[config.mk]
export PLATFORM = ihp-sg13g2
export DESIGN_NAME = seg_scan_reader
export DESIGN_NICKNAME = d
export VERILOG_FILES = /design/src/rtl/seg_pkg.sv /design/src/rtl/seg_pattern_decode.sv /design/src/rtl/seg_scan_reader.sv
export SDC_FILE = /design/constraint.sdc
export NUM_CORES = 1
export LEC_CHECK = 0
export ABC_AREA = 1
export BUFFER_PORTS_ARGS = -buffer_cell sg13g2_buf_2
export CELL_PAD_IN_SITES_DETAIL_PLACEMENT = 0
export CELL_PAD_IN_SITES_GLOBAL_PLACEMENT = 1
export CORE_MARGIN = 35
export CORE_UTILIZATION = 50
export DETAILED_ROUTE_END_ITERATION = 7
export GPL_ROUTABILITY_DRIVEN = 0
export PLACE_DENSITY = 0.94
export SLEW_MARGIN = 20
export SYNTH_ARGS = -nofsm -noshare
export SYNTH_HDL_FRONTEND = slang
export SYNTH_SLANG_ARGS = --single-unit
[constraint.sdc]
create_clock -name clk -period 4.3 [get_ports clk]
set_clock_uncertainty 0.1 [all_clocks]
set_input_delay 0.86 -clock clk [delete_from_list [all_inputs] [get_ports clk]]
set_output_delay 0.86 -clock clk [all_outputs]
set_load 0.05 [all_outputs]
[src/rtl/seg_pkg.sv]
// Shared constants for the multiplexed seven-segment scan reader:
// segment decode table, error flag polarity, FSM encodings and defaults.
package seg_pkg;

  localparam int STABLE_CNT_DEFAULT = 3;

  localparam logic [1:0] ST_IDLE  = 2'd0;
  localparam logic [1:0] ST_TRACK = 2'd1;
  localparam logic [1:0] ST_HELD  = 2'd2;

  localparam logic SEG_INVALID = 1'b1;

  // Index = hex value, entry = ABCDEFG pattern (A is the MSB)
  localparam logic [6:0] SEG_TABLE [16] = '{
    7'b1111110, 7'b0110000, 7'b1101101, 7'b1111001,
    7'b0110011, 7'b1011011, 7'b1011111, 7'b1110000,
    7'b1111111, 7'b1111011, 7'b1110111, 7'b0011111,
    7'b1001110, 7'b0111101, 7'b1001111, 7'b1000111
  };

endpackage

[src/rtl/seg_pattern_decode.sv]
// Combinational seven-segment pattern to hex decoder; unknown patterns
// decode to zero with the error flag raised.
module seg_pattern_decode
  import seg_pkg::*;
(
  input  logic [6:0] pattern,
  output logic [3:0] value,
  output logic       err
);

  always_comb begin
    value = 4'h0;
    err   = SEG_INVALID;
    for (int i = 0; i < 16; i++) begin
      if (pattern == SEG_TABLE[i]) begin
        value = 4'(i);
        err   = ~SEG_INVALID;
      end
    end
  end

endmodule

[src/rtl/seg_scan_reader.sv]
// Samples a multiplexed seven-segment display, debounces each digit and
// publishes a complete four-digit frame once every digit has been captured.
module seg_scan_reader
  import seg_pkg::*;
#(
  parameter int STABLE_CNT = STABLE_CNT_DEFAULT
) (
  input  logic        clk,
  input  logic        rst,
  input  logic [6:0]  seg,
  input  logic [3:0]  dig_en,
  output logic [15:0] digits,
  output logic [3:0]  err,
  output logic        frame_strobe,
  output logic        frame_valid
);

  logic [1:0]  state;
  logic [3:0]  cnt;
  logic [6:0]  prev_seg;
  logic [3:0]  prev_dig;
  logic [15:0] stage_digits;
  logic [3:0]  stage_err;
  logic [3:0]  mask;
  logic [3:0]  next_mask;
  logic [1:0]  dig_idx;
  logic [3:0]  dec_value;
  logic        dec_err;
  logic        onehot;
  logic        same;
  logic        capture;

  seg_pattern_decode u_decode (
    .pattern (seg),
    .value   (dec_value),
    .err     (dec_err)
  );

  assign onehot  = $onehot(dig_en);
  assign same    = (seg == prev_seg) && (dig_en == prev_dig);
  assign capture = onehot && (state == ST_TRACK) && same &&
                   (cnt == 4'(STABLE_CNT - 1));

  always_comb begin
    dig_idx = 2'd0;
    for (int i = 0; i < 4; i++) begin
      if (dig_en[i]) dig_idx = 2'(i);
    end
  end

  // A full mask is consumed by the frame copy, so a simultaneous capture
  // starts the next frame on its own.
  always_comb begin
    next_mask = (mask == 4'hF) ? 4'h0 : mask;
    if (capture) next_mask = next_mask | (4'b0001 << dig_idx);
  end

  always_ff @(posedge clk or posedge rst) begin
    if (rst) begin
      prev_seg <= 7'd0;
      prev_dig <= 4'd0;
    end else begin
      prev_seg <= seg;
      prev_dig <= dig_en;
    end
  end

  always_ff @(posedge clk or posedge rst) begin
    if (rst) begin
      state <= ST_IDLE;
      cnt   <= 4'd0;
    end else if (!onehot) begin
      state <= ST_IDLE;
      cnt   <= 4'd0;
    end else begin
      case (state)
        ST_IDLE: begin
          state <= ST_TRACK;
          cnt   <= 4'd1;
        end
        ST_TRACK: begin
          if (same) begin
            cnt <= cnt + 4'd1;
            if (capture) state <= ST_HELD;
          end else begin
            cnt <= 4'd1;
          end
        end
        ST_HELD: begin
          if (!same) begin
            state <= ST_TRACK;
            cnt   <= 4'd1;
          end
        end
        default: begin
          state <= ST_IDLE;
          cnt   <= 4'd0;
        end
      endcase
    end
  end

  always_ff @(posedge clk or posedge rst) begin
    if (rst) begin
      stage_digits <= 16'h0000;
      stage_err    <= 4'b0000;
      mask         <= 4'b0000;
      digits       <= 16'h0000;
      err          <= 4'b0000;
      frame_strobe <= 1'b0;
      frame_valid  <= 1'b0;
    end else begin
      frame_strobe <= 1'b0;
      if (mask == 4'hF) begin
        digits       <= stage_digits;
        err          <= stage_err;
        frame_strobe <= 1'b1;
        frame_valid  <= 1'b1;
      end
      if (capture) begin
        stage_digits[{dig_idx, 2'b00} +: 4] <= dec_value;
        stage_err[dig_idx]                  <= dec_err;
      end
      mask <= next_mask;
    end
  end

endmodule

# --- Word-level counts from Yosys, hierarchy flattened ---
# Cells that the tools add are included.
word_totals:
  ff_bits: 63
  inputBits: 13
  out_inout_bits: 22
  wordCells: 105
op_classes:
  addsub: 5
  order_cmp: 2
  eq_ne: 26
  n_shift: 3
  muxes: 50
  n_bitwise: 1
  n_reduce_logical: 7
op_table:
  columns: ["operator", "count"]
  rows:
  - ["== test 7 bit, second input constant", 12]
  - ["2-to-1 mux 4 bit", 13]
  - ["== test 7 x 6 -> 1 bit, second input constant", 3]
  - ["2-to-1 mux 1 bit", 20]
  - ["bitwise mux 16 bit", 1]
  - ["2-to-1 mux 2 bit", 8]
  - ["variable shift 4 x 6 -> 16 bit, first input constant", 1]
  - ["indexed part select 4 x 6 -> 16 bit", 1]
  - ["2-to-1 mux 3 bit", 4]
  - ["case mux 4 bit (3 select lines)", 1]
  - ["inequality test 3 bit, second input constant", 3]
  - ["== test 7 x 5 -> 1 bit, second input constant", 1]
  - ["== test 7 bit", 1]
  - ["negation 4 -> 6 bit", 1]
  - ["case mux 2 bit (3 select lines)", 1]
  - ["logical AND 1 bit", 5]
  - ["adder 1 x 1 -> 2 bit", 2]
  - ["adder 4 x 1 -> 4 bit, second input constant", 1]
  - ["bitwise mux 4 bit", 1]
  - ["== test 4 x 2 -> 1 bit, second input constant", 1]
  - ["== test 4 bit", 1]
  - ["== test 4 bit, second input constant", 1]
  - ["OR 4 bit", 1]
  - ["<< shifter 1 x 2 -> 4 bit, first input constant", 1]
  - ["other kinds (9)", 9]

# --- Longest topological paths before layout ---
# Gate-level depths: netlist of the first run.
logic_depth:
  depth_word: 18
  depth_mapped: 11
  ltp_nobuf: 11

# --- Hierarchy ---
# A second synthesis of the first run with hierarchy kept.
unflattened:
  hier_cells: 298
  hier_area_um2: 5328.9
modules_own_cells:
  columns: ["mod", "instances", "cells_per_inst", "area_per_inst_um2", "seq_area_each_um2"]
  rows:
  - ["seg_scan_reader", 1, 230, 4728.3, 3086.3]
  - ["seg_pattern_decode", 1, 68, 600.6, 0.0]

# --- Worst setup path before layout of the first run ---
# Ideal clock, no wire load.
synth_path:
  path_type: "input -> register"
  startpoint: "input dig_en[3]"
  endpoint: "register stage_digits[13]"
  setup_ps: 121
  t_arrival_ps: 1705
  t_required_ps: 4079
  path_slack_ps: 2374
  stages: 8
  path_buffers: 1
  cell_sequence: "buf_16 xnor2_1 nand2_2 nand3_1 nor3_2 nand3_1 nand2_1 nand2_1"
synth_between:
  elab_chain_len: 6
  elab_cells_between_ends: 13
  cone_classes: "3 x add/sub; 2 x eq/ne; 2 x shift; 2 x mux; 4 x reduce/logical"
synth_lines:
  columns: ["element", "line", "source"]
  rows:
  - ["from (decl)", "seg_scan_reader.sv:11", "input logic [3:0] dig_en,"]
  - ["branches (longest 6 deep; another with negation 4 -> 6 bit)", null, null]
  - ["to (signal, indexed assignment)", "seg_scan_reader.sv:121", "stage_digits[{dig_idx, 2'b00} +: 4] <= dec_value;"]
  - ["to (decl)", "seg_scan_reader.sv:22", "logic [15:0] stage_digits;"]
# Several ways; the timed one is not identified.
# A chain may end at the register's enable or synchronous reset.

# --- Final worst setup path of the first run ---
layout_path:
  startpoint: "input dig_en[1]"
  endpoint: "register stage_digits[1]"
layout_between:
  elab_chain_len: 6
  elab_cells_between_ends: 15
  cone_classes: "3 x add/sub; 2 x eq/ne; 2 x shift; 4 x mux; 4 x reduce/logical"
layout_lines:
  columns: ["element", "line"]
  rows:
  - ["2-to-1 mux 1 bit / adder 1 x 1 -> 2 bit (equally long branches)", "seg_scan_reader.sv:47, seg_scan_reader.sv:39"]
  - ["2-to-1 mux 2 bit / adder 2 x 2 -> 3 bit (equally long branches)", "seg_scan_reader.sv:47, seg_scan_reader.sv:39"]
  - ["2-to-1 mux 2 bit / == test 3 x 1 -> 1 bit (equally long branches)", "seg_scan_reader.sv:47, seg_scan_reader.sv:39"]
  - ["negation 4 -> 6 bit / logical AND 1 bit (equally long branches)", "seg_scan_reader.sv:121, seg_scan_reader.sv:41"]
  - ["indexed part select 4 x 6 -> 16 bit (tied with other cells)", "seg_scan_reader.sv:121"]
  - ["bitwise mux 16 bit / logical AND 1 bit (equally long branches)", "seg_scan_reader.sv:121, seg_scan_reader.sv:41"]
# Parallel ways exist; a longest one is shown, timed or not.

==> results of run 1 <==
sequential cells by signal, indices dropped and copies added (netlist names):
register,cells
cnt,4
digits,16
err,4
frame_strobe,1
frame_valid,1
mask,4
prev_dig,4
prev_seg,7
stage_digits,16
stage_err,4
state,2
power by group:
group | internal (mW) | total (mW) | switching (mW)
Combinational | 0.0148 | 0.0434 | 0.0286
Clock | 0.280 | 0.438 | 0.157
Sequential | 0.797 | 0.800 | 0.00271
Total | 1.09 | 1.28 | 0.189
layout make-up:
| type | count | share of cell area |
|---|---|---|
| repair buffers | 49 | 0.0698 |
| flip-flops and latches | 63 | 0.516 |
| clock buffers | 17 | 0.0656 |
| inverters | 20 | 0.0185 |
| clock inverters | 1 | 0.000910 |
| multi-input cells | 207 | 0.329 |
stage by stage:
step / hold WS, ns / util
2_1_floorplan: 0.170 / -
3_3_place_gp: 0.182 / 0.555
3_5_place_dp: 0.187 / 0.555
4_1_cts: 0.197 / 0.595
5_1_grt: 0.207 / 0.595
6_report: 0.194 / 0.595
cells in the final DEF, fill, tap and decap left out:
| cell | Yosys | layout |
|---|---|---|
| nand2_2 | 1 | 1 |
| xnor2_1 | 12 | 12 |
| nand2b_1 | 2 | 2 |
| nand3_1 | 30 | 30 |
| nor3_1 | 7 | 7 |
| o21ai_1 | 6 | 6 |
| a21oi_1 | 7 | 7 |
| nor3_2 | 3 | 3 |
| buf_4 | 0 | 1 |
| buf_2 | 0 | 34 |
| xor2_1 | 1 | 1 |
| buf_1 | 5 | 15 |
| dfrbpq_1 | 63 | 63 |
| inv_1 | 19 | 20 |
| nor2_1 | 23 | 23 |
| inv_2 | 1 | 1 |
| nor2b_1 | 7 | 7 |
| mux2_1 | 20 | 20 |
| buf_8 | 0 | 16 |
| or2_1 | 1 | 1 |
| and3_1 | 1 | 1 |
| a22oi_1 | 1 | 1 |
| nand2_1 | 84 | 84 |
| nor4_1 | 1 | 1 |
routing by layer:
layer,vias to the layer above,wire (µm),track usage
Metal2,972,4500,0.0969
Metal3,30,4050,0.0716
Metal1,1138,-,-
Metal5,-,0,0
Metal4,0,131,0
kinds of logic after synthesis:
family | after synthesis | synth area share
xor gates and xnor gates | 13 | 0.0360
muxes | 20 | 0.0692
and+or+nand+nor | 160 | 0.245
AOI/OAI and AO/OA | 14 | 0.0246
DFF | 63 | 0.588
buffers and inverters | 26 | 0.0367
worst max path at each step:
stage | slack, ns | cells past startpoint | endpoint
3_3_place_gp | 2.01 | 10 | stage_digits[2]$_DFFE_PP0P_
3_5_place_dp | 1.95 | 10 | stage_digits[1]$_DFFE_PP0P_
4_1_cts | 2.29 | 10 | stage_digits[1]$_DFFE_PP0P_
5_1_grt | 2.13 | 10 | stage_digits[1]$_DFFE_PP0P_
6_report | 2.24 | 10 | stage_digits[1]$_DFFE_PP0P_
2_1_floorplan | 2.03 | 1 | cnt[0]$_DFFE_PP0P_
worst min-delay path, delay by kind of cell (launching register included):
family           cells  cell delay [ns]
DFF                  1             0.18
and+or+nand+nor      2             0.08
==> impl_results.md, run 1 <==
- Final worst setup slack: 2.24 ns
- Area grow syn2layout: 14.0%
- Setup Crit Path Kind: primary input to flop
- Area contributors post-synth: dfrbpq_1, nand2_1, mux2_1
- R2R Setup Slk: 2.66 ns
- R2R cell count: 5
- DP Cell Count: 339
- Fmax: 486 MHz
- RSZ-0062 raised after global routing: false
- # nets final: 371
- CTS buffer count: 17
- Total detailed-routing wirelength: 8680 µm
- Period utilisation layout: 0.478
- Die X: 172 µm
- FF+latch area: 0.00309 mm²
- Crit. End Element: flop
- Initial Utilization: 0.522
- Prevailing post-synth register cell: dfrbpq_1
- CTS Hold Buffers Added: 0
- Die Y: 172 µm
- Crit-path cells: buf_2 > inv_2 > nand2b_1 > o21ai_1 > nand3_1 > nor3_2 > buf_1 > buf_1 > nand3_1 > nand2_1
- Slew margin rel.: 0.781
- Seq/Total Area, Yosys: 0.588
- Total number of H-tree levels: 4
- Crit Path Max Fanout: 8
- Worst reg2reg startpoint: mask[2]$_DFF_PP0_
- Fillers: 533
- Core Area: 0.0100 mm²
- Routed vias/inst: 5.99
- Register bit count reported by yosys: 63
- Slowest CP cell: nor3_2
- Buf/Inv on CP: 4
- Routed WL per cell: 24.3 µm
- Largest area contributor in the netlist: dfrbpq_1
- Endpoints failing setup: 0
- TritonCTS clock tree: built
- Leakage: 286 nW
- Root buf cell: buf_4
- Syn Nets: 309
- Total GRT Usage: 0.0415
- IO buf count: 34
- Postcts setup bufs: 0
- Most common cell in the netlist: nand2_1
- Via count: 2140
- Worst-skew pair later-pin latency: 0.33 ns
- Nature of the critical path startpoint: primary input
- Post-Syn Area: 0.00525 mm²
- Status: complete, but fails checks
- Slew @ Worst Pin: 0.550 ns
- Taps Inserted: 0
- Post-Route Setup TNS: 0 ns
- Avg Inst Size Synth: 17.7 µm²
- Period minus WS final: 2.06 ns
- Ant. Diodes: 0
- Failing checks: max-fanout violations
- Max-Cap Viols: 0
- Max VDD drop: 0.00285 V
- Worst slack, placed: 1.95 ns
- Total global routing overflow: 0
- Antenna-violating nets left: 0
- Hold WC Path Type: flop to flop
- Clk sinks: 63
- Largest net degree at the start of global routing: 17
- Io pins: 35
- Vias in the first global route: 2210
- Top delay family on crit path: simple AND/OR/NAND/NOR gates
- Startpoint of the worst hold path: stage_digits[13]$_DFFE_PP0P_
- CP startpoint: dig_en[1]
- Synth top cells by count: nand2_1, dfrbpq_1, nand3_1
- Ys Warns: 1
- Die ar.: 0.0297 mm²
- Antenna violations before repair: 0
- Min-Delay Endpoint: stage_digits[13]$_DFFE_PP0P_
- Synth cell types: 22
- First-pass GRT wire length: 13700 µm
- Tot Pwr: 1.28 mW
- Max-fanout violation count: 1
- Clock transition at path regs: 0.03 ns
- Area of the multi-input gates: 0.00197 mm²
- Clock Tree Buf Depth: 2
- Row cnt: 26
- Pins Over Slew Limit: 0
- WP data required: 4.41 ns
- Worst flop-to-flop path endpoint: digits[0]$_DFFE_PP0P_
- PwrDens: 214 mW/mm²
- Cells on Worst Hold Path: 2
- Post-route DRC: 0
- Cts repair resizes: 0
- Layout cell share with drive strength beyond 1: 0.157
- Area after DPL: 0.00558 mm²
- Final Instance Count excl. Fillers: 357
- Post-route cell area: 0.00598 mm²
- Synth top area share: 0.588
- DPL Wire Length: 6700 µm
- Pre-antenna DRT Iters: 4
- CP max stage delay: 0.27 ns
- Final Hold Vio Count: 0
- Post-Synthesis Cells: 296
- Crit path arrival time: 2.17 ns
- Number of DRC markers in iteration 0: 85
(Power assumes the default switching activity.)
==> run 2, diff against run 1 <==
Settings changed: CORE_UTILIZATION 50 to 47, PLACE_DENSITY 0.94 to 0.9.
Clock period 4.3 ns to 1.9 ns, I/O delays scaled along.
==> run 2 against run 1 <==
Net effect:
- clock power is 120% higher
- combinational power is 130% higher
- total power is 130% higher
- core utilization is 3.6 points lower
- count of clock-buffer cells in the layout stayed put
- first-iteration DRC count is 8.2% lower
- critical path depth is 6 lower
- flip-flop and latch count stayed put
- sequential power is 130% higher
- design area is 0.70% higher
- the run still ends with max-fanout violations unresolved
- via count is 2.2% lower
==> impl_results.md, run 2 (synthesized netlist as in run 1, its figures left out) <==
- Max-fanout violation count: 1 (unchanged)
- R2R cell count: 4 (-1)
- Most frequent cells in the layout: nand2_1, dfrbpq_1, buf_2
- Post-route cell area: 0.00602 mm² (+0.70%)
- Cells on Worst Hold Path: 1 (-1)
- Number of DRC markers in iteration 0: 78 (-8.2%)
- Final Hold Vio Count: 0 (unchanged)
- Area grow syn2layout: 14.8%
- Combinational share of power: 0.035 (about the same)
- Layout cell share with drive strength beyond 1: 0.163 (+0.00612)
- IO buf count: 34 (unchanged)
- PwrDens: 480 mW/mm² (+120%)
- Crit. End Element: flop
- Buf/Inv on CP: 2 (-2)
- CTS Hold Buffers Added: 0 (unchanged)
- Largest net degree at the start of global routing: 17 (unchanged)
- Clk sinks: 63 (unchanged)
- Crit-path cells: inv_1 > nor4_1 > buf_1 > mux2_1
- Worst reg2reg startpoint: mask[1]$_DFF_PP0_
- Antenna-violating nets left: 0 (unchanged)
- Slew @ Worst Pin: 0.624 ns (+0.0743 ns)
- Row cnt: 27 (+3.8%)
- Die ar.: 0.0309 mm² (+3.8%)
- TritonCTS clock tree: built
- Slew margin rel.: 0.751 (-0.0296)
- Area after DPL: 0.00562 mm² (+0.75%)
- Die X: 176 µm (+1.9%)
- Fillers: 610 (+14%)
- RSZ-0062 raised after global routing: false
- Die Y: 176 µm (+1.9%)
- Total number of H-tree levels: 4 (unchanged)
- Status: complete, but fails checks
- Reg power frac: 0.626 (+0.002)
- Top delay family on crit path: simple AND/OR/NAND/NOR gates
- Taps Inserted: 0 (unchanged)
- Io pins: 35 (unchanged)
- First-pass GRT wire length: 14300 µm (+4.5%)
- WP depth: 4 (-6)
- Antenna violations before repair: 0 (unchanged)
- Post-Route Setup TNS: 0 ns (unchanged)
- Most common cell after layout, fill and taps aside: nand2_1
- Initial Utilization: 0.487 (-0.0353)
- Ant. Diodes: 0 (unchanged)
- Hold WC Path Type: primary input to flop
- Internal: 2.47 mW (+130%)
- CP startpoint: mask[1]$_DFF_PP0_
- Nature of the critical path startpoint: flop
- Total detailed-routing wirelength: 9020 µm (+3.9%)
- Pins Over Slew Limit: 0 (unchanged)
- Core Area: 0.0108 mm² (+7.3%)
- Routed vias/inst: 5.78 (-3.6%)
- Postcts setup bufs: 0 (unchanged)
- Max VDD drop: 0.00487 V (+71%)
- Clock transition at path regs: 0.03 ns (about the same)
- Setup Crit Path Kind: flop to flop
- Tot Pwr: 2.89 mW (+130%)
- Fmax: 670 MHz
- Clock Tree Buf Depth: 2 (unchanged)
- Root buf cell: buf_4
- CTS buffer count: 17 (unchanged)
- Period minus WS final: 1.49 ns
- Post-route DRC: 0 (unchanged)
- Crit Path Max Fanout: 8 (unchanged)
- Worst-skew pair later-pin latency: 0.33 ns (about the same)
- # nets final: 376 (+1.3%)
- Period utilisation layout: 0.786
- Worst flop-to-flop path endpoint: err[0]$_DFFE_PP0P_
- Endpoints failing setup: 0 (unchanged)
- R2R Setup Slk: 0.41 ns (-2.25 ns)
- Failing checks: max-fanout violations
- Via count: 2092 (-2.2%)
- NetSw: 0.418 mW (+120%)
- Leakage: 327 nW (+14%)
- CP Capture Point: err[0]$_DFFE_PP0P_
- Pre-antenna DRT Iters: 4 (unchanged)
- CP max stage delay: 0.52 ns (+0.25 ns)
- WP data required: 2.01 ns (-2.40 ns)
- Net Sw Frac: 0.145 (-0.00261)
- Clock power share: 0.339 (-0.003)
- Total global routing overflow: 0 (unchanged)
- DPL Wire Length: 7070 µm (+5.5%)
- Top flop regs: digits (16), stage_digits (16), prev_seg (7)
- Cts repair resizes: 0 (unchanged)
- Max-Cap Viols: 0 (unchanged)
- Crit path arrival time: 1.60 ns (-0.57 ns)
- Total GRT Usage: 0.0411 (-0.000460)
- Vias in the first global route: 2232 (+1.0%)
- Slowest CP cell: nor4_1
- Routed WL per cell: 24.9 µm (+2.5%)
[run 2: cell count changes in the layout (fill, tap and decap cells not counted)]
cell	before	now
buf_2	34	37
buf_1	15	17
[run 2: power groups by stage]
stage	logic (mW)	clock network, mW	registers, mW
after floorplan	0.0662	0	1.83
after global placement	0.0981	0	1.83
after detailed placement	0.101	0	1.83
after CTS	0.102	1.00	1.81
after global routing	0.113	1.06	1.81
final	0.101	0.980	1.81
[run 2: area by class of cell]
cell class	count	area (µm²)	share of cell area
inverter	20	111	0.0184
timing repair buffer	54	459	0.0763
clock inverter	1	5.44	0.000904
multi-input combinational	207	1970	0.327
sequential	63	3090	0.513
clock buffer	17	392	0.0651
[run 2: layer usage]
metal	GRT usage	up-vias	part of all wire	routed length (µm)
Metal5	0	-	0	0
Metal1	-	1146	-	-
Metal2	0.0968	913	0.52	4680
Metal4	0	0	0.017	154
Metal3	0.0700	33	0.46	4190
[run 2: through the flow]
step,setup slack (ns),util,instances,hold slack [ns]
2_1_floorplan,0.108,-,296,0.170
3_3_place_gp,0.244,0.521,343,0.186
3_5_place_dp,0.146,0.522,344,0.186
4_1_cts,0.381,0.559,362,0.0575
5_1_grt,0.312,0.559,362,0.0424
6_report,0.407,0.559,362,0.0733
[run 2: how the worst min path moves through the flow]
stage                                             from                      endpoint  slack, ns
after CTS                                       seg[2]         prev_seg[2]$_DFF_PP0_       0.06
final                                           seg[2]         prev_seg[2]$_DFF_PP0_       0.07
after detailed placement   stage_digits[1]$_DFFE_PP0P_   stage_digits[1]$_DFFE_PP0P_       0.19
after global routing                            seg[2]         prev_seg[2]$_DFF_PP0_       0.04
after global placement    stage_digits[12]$_DFFE_PP0P_  stage_digits[12]$_DFFE_PP0P_       0.19
after floorplan                     cnt[1]$_DFFE_PP0P_            cnt[1]$_DFFE_PP0P_       0.17
[run 2: worst reg2reg max path: stages, from the launching register on]
cell and delay, ns:
dfrbpq_1 0.17, inv_1 0.05, nor4_1 0.52, buf_1 0.32, mux2_1 0.22
==> run 3, diff against run 2 <==
Settings changed: ABC_AREA 1 to 0, CORE_UTILIZATION 47 to 43, PLACE_DENSITY 0.9 to 0.85.
Clock period 1.9 ns to 1.3 ns, I/O delays scaled along.
==> run 3 against run 2 <==
Net effect:
- the run ends with max-fanout violations, negative setup slack unresolved
- non-clock buffer count up 59
- combinational power up 110%
- flip-flop and latch count unchanged
- die area up 7.1%
- sequential share of layout area down 4.7 points
- critical path type unchanged
- largest power group unchanged
==> impl_results.md, run 3 <==
- Leakage: 367 nW (+12%)
- DPL Wire Length: 7490 µm (+6.0%)
- Startpoint of the worst hold path: seg[4]
- WP data required: 1.41 ns (-0.60 ns)
- Largest area contributor in the netlist: dfrbpq_1
- CTS buffer count: 17 (unchanged)
- Post-synthesis mux area share: 0.122 (+0.0524)
- Tot Pwr: 4.29 mW (+49%)
- Synth top area share: 0.574 (-0.0139)
- Area share of and/or/nand/nor cells after synthesis: 0.170 (-0.0754)
- Post-Route Setup TNS: -0.238 ns (-0.238 ns)
- Antenna-violating nets left: 0 (unchanged)
- Max VDD drop: 0.0104 V (+110%)
- Max-Cap Viols: 0 (unchanged)
- Total detailed-routing wirelength: 9650 µm (+6.9%)
- Die Y: 182 µm (+3.5%)
- Total global routing overflow: 0 (unchanged)
- Post-route DRC: 0 (unchanged)
- Period minus WS final: 1.33 ns (-0.167 ns)
- Initial Utilization: 0.456 (-0.0309)
- Max-fanout violation count: 1 (unchanged)
- Most common cell in the netlist: dfrbpq_1
- Synth top cells by count: dfrbpq_1, mux2_1, o21ai_1
- Compound-Gate Fraction of Synth Area: 0.0591 (+0.0345)
- Clock Tree Buf Depth: 2 (unchanged)
- Setup Crit Path Kind: flop to flop
- Net Sw Frac: 0.151 (+0.00656)
- Taps Inserted: 0 (unchanged)
- CP Capture Point: stage_digits[6]$_DFFE_PP0P_
- Fmax: 754 MHz (+13%)
- CP startpoint: state[0]$_DFFE_PP0P_
- Ant. Diodes: 0 (unchanged)
- Largest net degree at the start of global routing: 17 (unchanged)
- Antenna violations before repair: 0 (unchanged)
- Internal: 3.64 mW (+47%)
- Nature of the critical path startpoint: flop
- Ys Warns: 1 (unchanged)
- Prevailing post-synth register cell: dfrbpq_1
- # nets final: 392 (+4.3%)
- Main combinational cell family by area after synthesis: simple AND/OR/NAND/NOR gates
- WP depth: 5 (+1)
- Hold WC Path Type: primary input to flop
- First-pass GRT wire length: 15100 µm (+5.8%)
- Crit. End Element: flop
- Xor/xnor share of the synthesized area: 0.0378 (+0.00185)
- Total GRT Usage: 0.0406 (-0.000470)
- Via count: 2244 (+7.3%)
- Register bit count reported by yosys: 63 (unchanged)
- Core Area: 0.0118 mm² (+9.4%)
- Die X: 182 µm (+3.5%)
- Row cnt: 28 (+3.7%)
- Top flop regs: digits (16), stage_digits (16), prev_seg (7)
- PwrDens: 648 mW/mm² (+35%)
- Pins Over Slew Limit: 0 (unchanged)
- Die ar.: 0.0330 mm² (+7.1%)
- Layout cell share with drive strength beyond 1: 0.206 (+0.0434)
- Total number of H-tree levels: 4 (unchanged)
- Io pins: 35 (unchanged)
- RSZ-0062 raised after global routing: true
- Root buf cell: buf_4
- Post-Synthesis Cells: 261 (-12%)
- Routed vias/inst: 5.94 (+2.7%)
- IO buf count: 34 (unchanged)
- Crit path arrival time: 1.44 ns (-0.16 ns)
- Buf/Inv on CP: 0 (-2)
- Clock transition at path regs: 0.03 ns (about the same)
- Endpoints failing setup: 16 (+16)
- Worst flop-to-flop path endpoint: stage_digits[6]$_DFFE_PP0P_
- TritonCTS clock tree: built
- Worst-skew pair later-pin latency: 0.33 ns (about the same)
- Final Hold Vio Count: 0 (unchanged)
- Most frequent cells in the layout: dfrbpq_1, buf_1, buf_2
- Fillers: 618 (+1.3%)
- Status: complete, but fails checks
- Clk sinks: 63 (unchanged)
- Slowest CP cell: or4_1
- Most common cell after layout, fill and taps aside: dfrbpq_1
- Slew margin rel.: 0.880 (+0.128)
- Combinational share of power: 0.049 (+0.014)
- Clock power share: 0.339 (about the same)
- Seq/Total Area, Yosys: 0.574 (-0.0139)
- R2R cell count: 5 (+1)
- Area contributors post-synth: dfrbpq_1, mux2_1, o21ai_1
- Final worst setup slack: -0.0261 ns (-0.433 ns)
- Failing checks: max-fanout violations, negative setup slack
- CP max stage delay: 0.29 ns (-0.23 ns)
- Pre-antenna DRT Iters: 4 (unchanged)
- Post-Syn Area: 0.00537 mm² (+2.4%)
- Routed WL per cell: 25.5 µm (+2.4%)
- Crit-path cells: nor2b_1 > nand4_1 > or4_1 > nor2_2 > mux2_1
- Worst reg2reg startpoint: state[0]$_DFFE_PP0P_
- Top delay family on crit path: simple AND/OR/NAND/NOR gates
- Vias in the first global route: 2338 (+4.7%)
- Synth cell types: 29 (+32%)
- Avg Inst Size Synth: 20.6 µm² (+16%)
- R2R Setup Slk: -0.03 ns (-0.43 ns)
- Syn Nets: 274 (-11%)
- Fin Hold WS: 0.0430 ns (-0.0303 ns)
- Area grow syn2layout: 23.4%
- NetSw: 0.650 mW (+55%)
- Crit Path Max Fanout: 5 (-3)
- Period utilisation layout: 1.02 (+0.234)
- Slew @ Worst Pin: 0.302 ns (-0.322 ns)
- Number of DRC markers in iteration 0: 99 (+27%)
- Reg power frac: 0.612 (-0.014)
[run 3: metrics by stage]
step / utilization / instances / worst slack [ns] / cell area, µm²
after floorplan: - / 261 / -0.0908 / 5410
after global placement: 0.522 / 355 / -0.151 / 6150
after detailed placement: 0.522 / 355 / -0.228 / 6150
after CTS: 0.559 / 376 / -0.0350 / 6590
after global routing: 0.563 / 378 / -0.107 / 6630
final: 0.563 / 378 / -0.0261 / 6630
[run 3: logic make-up after synthesis]
kind of cell,after synthesis
simple gates,94
buf+inv,22
compound gates,32
xor+xnor,14
mux,36
flops,63
[run 3: timing repair]
action / in CTS / in global routing
setup buffers: 1 / 0
gates cloned: 0 / 0
gates resized for setup: 2 / 4
setup endpoints to repair: 16 / 27
hold buffers: 2 / 2
pin swaps: 2 / 4
hold endpoints to repair: 2 / 2
[run 3: worst min path at each step]
stage,to,slack (ns),cells past startpoint
after floorplan,stage_digits[12]$_DFFE_PP0P_,0.17,2
after global placement,frame_valid$_DFFE_PP0P_,0.17,1
after detailed placement,frame_valid$_DFFE_PP0P_,0.18,1
after CTS,prev_dig[3]$_DFF_PP0_,0.001,2
after global routing,prev_seg[4]$_DFF_PP0_,0.02,2
final,prev_seg[4]$_DFF_PP0_,0.04,2
[run 3: power by group through the flow]
stage / clock network (mW) / registers [mW] / logic [mW]
5_1_grt: 1.55 / 2.63 / 0.232
3_5_place_dp: 0 / 2.65 / 0.202
4_1_cts: 1.47 / 2.63 / 0.207
6_report: 1.46 / 2.63 / 0.211
2_1_floorplan: 0 / 2.66 / 0.107
3_3_place_gp: 0 / 2.65 / 0.197
[run 3: area by class of cell]
type	instances	area, µm²	area share
Sequential cell	63	3090	0.465
Timing Repair Buffer	113	1010	0.153
Clock buffer	17	392	0.0591
Inverter	8	45.4	0.00684
Multi-Input combinational cell	176	2090	0.315
Clock inverter	1	5.44	0.000821
[run 3: layer usage]
| metal | track usage | part of all wire | vias to the layer above | wire length [µm] |
|---|---|---|---|---|
| Metal2 | 0.0974 | 0.51 | 998 | 4960 |
| Metal4 | 0.00118 | 0.021 | 0 | 205 |
| Metal5 | 0 | 0 | - | 0 |
| Metal1 | - | - | 1213 | - |
| Metal3 | 0.0667 | 0.46 | 33 | 4490 |
[run 3: worst register-to-register path: stages, from the launching register on]
cell	delay (ns)
dfrbpq_1	0.18
nor2b_1	0.14
nand4_1	0.13
or4_1	0.29
nor2_2	0.17
mux2_1	0.19
